<file path="src/rtl/rf_sb_bypass.sv">
// rtl/rf_sb_bypass.sv - register file with per-register pending scoreboard and write-to-read bypass
module rf_sb_bypass #(
    parameter int DATA_W   = 32,
    parameter int ADDR_W   = 5,
    parameter int ZERO_REG = 1
) (
    input  logic              i_clk,
    input  logic              i_rst_n,
    input  logic [ADDR_W-1:0] i_rd_addr1,
    input  logic [ADDR_W-1:0] i_rd_addr2,
    output logic [DATA_W-1:0] o_rd_data1,
    output logic [DATA_W-1:0] o_rd_data2,
    output logic              o_rd_busy1,
    output logic              o_rd_busy2,
    input  logic              i_wr_en,
    input  logic [ADDR_W-1:0] i_wr_addr,
    input  logic [DATA_W-1:0] i_wr_data,
    input  logic              i_alloc_en,
    input  logic [ADDR_W-1:0] i_alloc_addr,
    output logic [ADDR_W:0]   o_pending_cnt
);

    localparam int DEPTH = 1 << ADDR_W;

    logic [DATA_W-1:0] mem [DEPTH];
    logic [DEPTH-1:0]  pend;
    logic [DEPTH-1:0]  pend_nxt;
    logic [ADDR_W:0]   cnt;

    logic wr_ok;
    logic al_ok;
    logic byp_ok;
    logic cnt_inc;
    logic cnt_dec;

    function automatic logic is_prot(input logic [ADDR_W-1:0] a);
        return (ZERO_REG != 0) && (a == '0);
    endfunction

    assign wr_ok  = i_wr_en && !is_prot(i_wr_addr);
    assign al_ok  = i_alloc_en && !is_prot(i_alloc_addr);
    // A write held during reset is discarded, so it must not be forwarded either.
    assign byp_ok = wr_ok && i_rst_n;

    always_comb begin
        pend_nxt = pend;
        if (wr_ok) pend_nxt[i_wr_addr] = 1'b0;
        if (al_ok) pend_nxt[i_alloc_addr] = 1'b1;
    end

    // A same-edge write and allocate to one register leaves it pending, so no decrement.
    assign cnt_inc = al_ok && !pend[i_alloc_addr];
    assign cnt_dec = wr_ok && pend[i_wr_addr] && !(al_ok && (i_alloc_addr == i_wr_addr));

    always_ff @(posedge i_clk or negedge i_rst_n) begin
        if (!i_rst_n) begin
            for (int i = 0; i < DEPTH; i++) mem[i] <= '0;
        end else if (wr_ok) begin
            mem[i_wr_addr] <= i_wr_data;
        end
    end

    always_ff @(posedge i_clk or negedge i_rst_n) begin
        if (!i_rst_n) begin
            pend <= '0;
            cnt  <= '0;
        end else begin
            pend <= pend_nxt;
            cnt  <= cnt + (ADDR_W+1)'(cnt_inc) - (ADDR_W+1)'(cnt_dec);
        end
    end

    assign o_pending_cnt = cnt;

    always_comb begin
        o_rd_data1 = mem[i_rd_addr1];
        o_rd_busy1 = pend[i_rd_addr1];
        if (is_prot(i_rd_addr1)) begin
            o_rd_data1 = '0;
            o_rd_busy1 = 1'b0;
        end else if (byp_ok && (i_wr_addr == i_rd_addr1)) begin
            o_rd_data1 = i_wr_data;
            o_rd_busy1 = 1'b0;
        end
    end

    always_comb begin
        o_rd_data2 = mem[i_rd_addr2];
        o_rd_busy2 = pend[i_rd_addr2];
        if (is_prot(i_rd_addr2)) begin
            o_rd_data2 = '0;
            o_rd_busy2 = 1'b0;
        end else if (byp_ok && (i_wr_addr == i_rd_addr2)) begin
            o_rd_data2 = i_wr_data;
            o_rd_busy2 = 1'b0;
        end
    end

endmodule
</file>
<file path="config.mk">
export PLATFORM = ihp-sg13g2
export DESIGN_NAME = rf_sb_bypass
export DESIGN_NICKNAME = d
export VERILOG_FILES = /design/src/rtl/rf_sb_bypass.sv
export SDC_FILE = /design/constraint.sdc
export NUM_CORES = 2
export LEC_CHECK = 0
export BUFFER_PORTS_ARGS = -buffer_cell sg13g2_buf_2
export CAP_MARGIN = 15
export CORE_ASPECT_RATIO = 0.6
export CORE_MARGIN = 35
export CORE_UTILIZATION = 45
export DETAILED_ROUTE_END_ITERATION = 6
export GPL_TIMING_DRIVEN = 0
export PLACE_DENSITY_LB_ADDON = 0.05
export SLEW_MARGIN = 20
export SYNTH_ARGS = -nofsm -noshare
export SYNTH_HDL_FRONTEND = slang
export SYNTH_SLANG_ARGS = --single-unit
</file>
<file path="constraint.sdc">
create_clock -name i_clk -period 2.6 [get_ports i_clk]
set_clock_uncertainty 0.1 [all_clocks]
set_input_delay 0.52 -clock i_clk [delete_from_list [all_inputs] [get_ports i_clk]]
set_output_delay 0.52 -clock i_clk [all_outputs]
set_load 0.03 [all_outputs]
</file>
==> metrics.txt <==
post-DP HPWL 309,700 um; Initial DRC Count 3,339; total of max-cap violations 0; io pins 128; worst setup path start i_rd_addr2[0]; final core utilization 0.5626; filler instances 10.78k; commonest non-fill, non-tap cell in the layout mux2_1; DRT Pass-1 Iters 5; Yosys reg bits 1,029; area of the multi-input gates 48,130 um^2; part of the cycle the worst path needs 1.082; first-pass GRT wire length 498,800 um; pwr dens 401.1 nW/um^2; status finished with violations; mapped cell area 104,500 um^2; Hold Crit Class reg2reg; Critical R2R Launch pend[20]; die width 692.0 um; final wirelength 393,000 um; Core Box Area 227,900 um^2; Syn Area/Cell 26.37 um^2; GP Congestion 0.5139; post-route ant nets 0; Achievable Freq 355.3 MHz; Overall Global Routing Usage 0.1589; area grow syn2layout 22.74%; n_taps 0; largest net degree at the start of global routing 17; routed length per instance 79.10 um; Reg area 50,410 um^2; routed wl Metal3 211,900 um; Final Cell Area 128,200 um^2; TNS Setup -5.768 ns; RSZ-0062 raised after global routing true; max-fanout violation count 1; synthesis warning total 1; hold buffers post-CTS 0; setup violators final 62; number of remaining DRC errors 0; Slew Viols, Final 0; initial antenna violation count 2; area share of the largest cell type after synthesis 0.4825; num rows 97; placed insts 4,600; Cell Count, Final, Fillers Out 4,968; worst slew margin relative to its limit 0.7004; Startpoint Class input port; clk sinks 1,029; die height 443.2 um; initial core utilization 0.4584; number of hold violations in the final report 0; wire length on Metal2 149,900 um; Post-Synthesis Cells 3,962; IR Drop Worst-Case VDD 9546 uV; WP data arrival 2.19 ns; fin crit period 2.814 ns; Buffers on Ports 76; CP required 1.98 ns; Crit Path Category in2out; Lkg Pwr 7.516 uW; clk slew on worst S/H paths 0.03 ns; vias in the first global route 42.56k; Die ar. 306,700 um^2; Worst Setup Slack, final -0.2144 ns; maximum fanout along the worst path 8; via/cell ratio 8.320; Syn Nets 4,018; Clk Tree Root Cell buf_16; share of cells above drive strength 1 0.1942; post-synthesis sequential area ratio 0.4825; Total Power 51,420 uW; Metal4 wire len 18,300 um; failing checks fanout limit, setup timing; most frequent cells in the layout mux2_1, dfrbpq_1, buf_1, mux4_1, buf_16; CTS tree done; via count 41.33k; Clock Path Buffers 4; total grt overflow 0; Worst-Margin Slew 0.7513 ns; Worst-Skew Late Latency 0.43 ns; Worst Min Path Start o_pending_cnt[5]; Yosys top cell by area dfrbpq_1; synth unique cells 34; H-tree Lvls 5; placed cell area 109,200 um^2; # nets final 5,024; Num CTS Buffers 178; # diodes 0; Crit. End Element output port; synth top area cells dfrbpq_1, mux4_1, mux2_1
[layer usage]
layer,track usage,share of wire,vias up
Metal1,-,-,18461
Metal2,0.2849,0.38,20856
Metal3,0.3147,0.54,1710
Metal4,0.01316,0.047,307
Metal5,0.01733,0.033,-
[synthesized netlist by cell type]
cell / count
a221oi_1: 19
xor2_1: 7
nor4_1: 3
a21o_1: 7
or4_1: 6
buf_1: 205
and2_1: 15
nor2b_1: 24
inv_2: 2
or3_1: 3
nand4_1: 13
a21oi_1: 51
buf_2: 182
mux4_1: 560
nor2_2: 1
buf_4: 120
nor4_2: 1
nor2_1: 72
a22oi_1: 102
nor3_1: 5
xnor2_1: 14
nand2b_1: 54
nand3b_1: 5
o21ai_1: 120
buf_8: 27
dfrbpq_1: 1029
nand3_1: 18
or2_1: 12
nor3_2: 2
mux2_1: 1150
buf_16: 2
inv_1: 91
and3_1: 1
nand2_1: 39
[kinds of logic (layout without fill, tap and decap cells)]
group	Yosys count	count (layout)	synth area share
xor gates and xnor gates	21	21	0.002918
buffers and inverters	629	1635	0.05857
AOI/OAI and AO/OA	299	299	0.02893
muxes	1710	1710	0.4040
DFF	1029	1029	0.4825
and+or+nand+nor	274	274	0.02305
[per-stage QoR]
stage / setup WS (ns) / hold slack [ns]
floorplan: 0.2628 / 0.2083
global placement: -11.99 / 0.1745
detailed placement: -2.123 / 0.1730
CTS: -0.2486 / 0.1069
global route: -0.3004 / 0.1050
finish: -0.2144 / 0.1837
[critical path, cell delays in order]
cell     delay [ns]
buf_4          0.09
buf_16         0.09
buf_2          0.16
buf_2          0.32
nor2b_1        0.20
a22oi_1        0.08
o21ai_1        0.14
o21ai_1        0.08
and2_1         0.08
o21ai_1        0.22
buf_4          0.19
[sequential cells by signal, summed over array words and instances, names as in the netlist]
register       flops
o_pending_cnt      6
pend              31
mem              992
[where the power goes]
group          total, uW  switching, uW  internal, uW
logic               8880           3820          5050
registers          27000           1550         25500
clock network      15500           5440         10100
[final cells by class]
cell class | count | share of cell area
Sequential cell | 1029 | 0.3931
Timing Repair Buffer | 829 | 0.1014
Multi-Input combinational cell | 2304 | 0.3753
Buffer | 533 | 0.06262
Clock buffer | 180 | 0.06351
Inverter | 93 | 0.004047
[what timing repair did]
item,4_1_cts,5_1_grt
endpoints found under the setup margin,66,66
endpoints found under the hold margin,0,0
setup buffers,127,76
pin swaps,65,65
resized for setup,974,162
[path summary, 6_finish.rpt]
kind	depth (start not counted)	end	slack, ns
max	11	o_rd_data2[31]	-0.21
min	1	o_pending_cnt[5]	0.18
max reg2reg	8	o_pending_cnt[1]	1.02
min reg2reg	1	o_pending_cnt[5]	0.18
max in group asynchronous	6	mem[880]	0.64
min in group asynchronous	3	pend[1]	0.40
No activity file was read; power rests on OpenSTA's default activity.
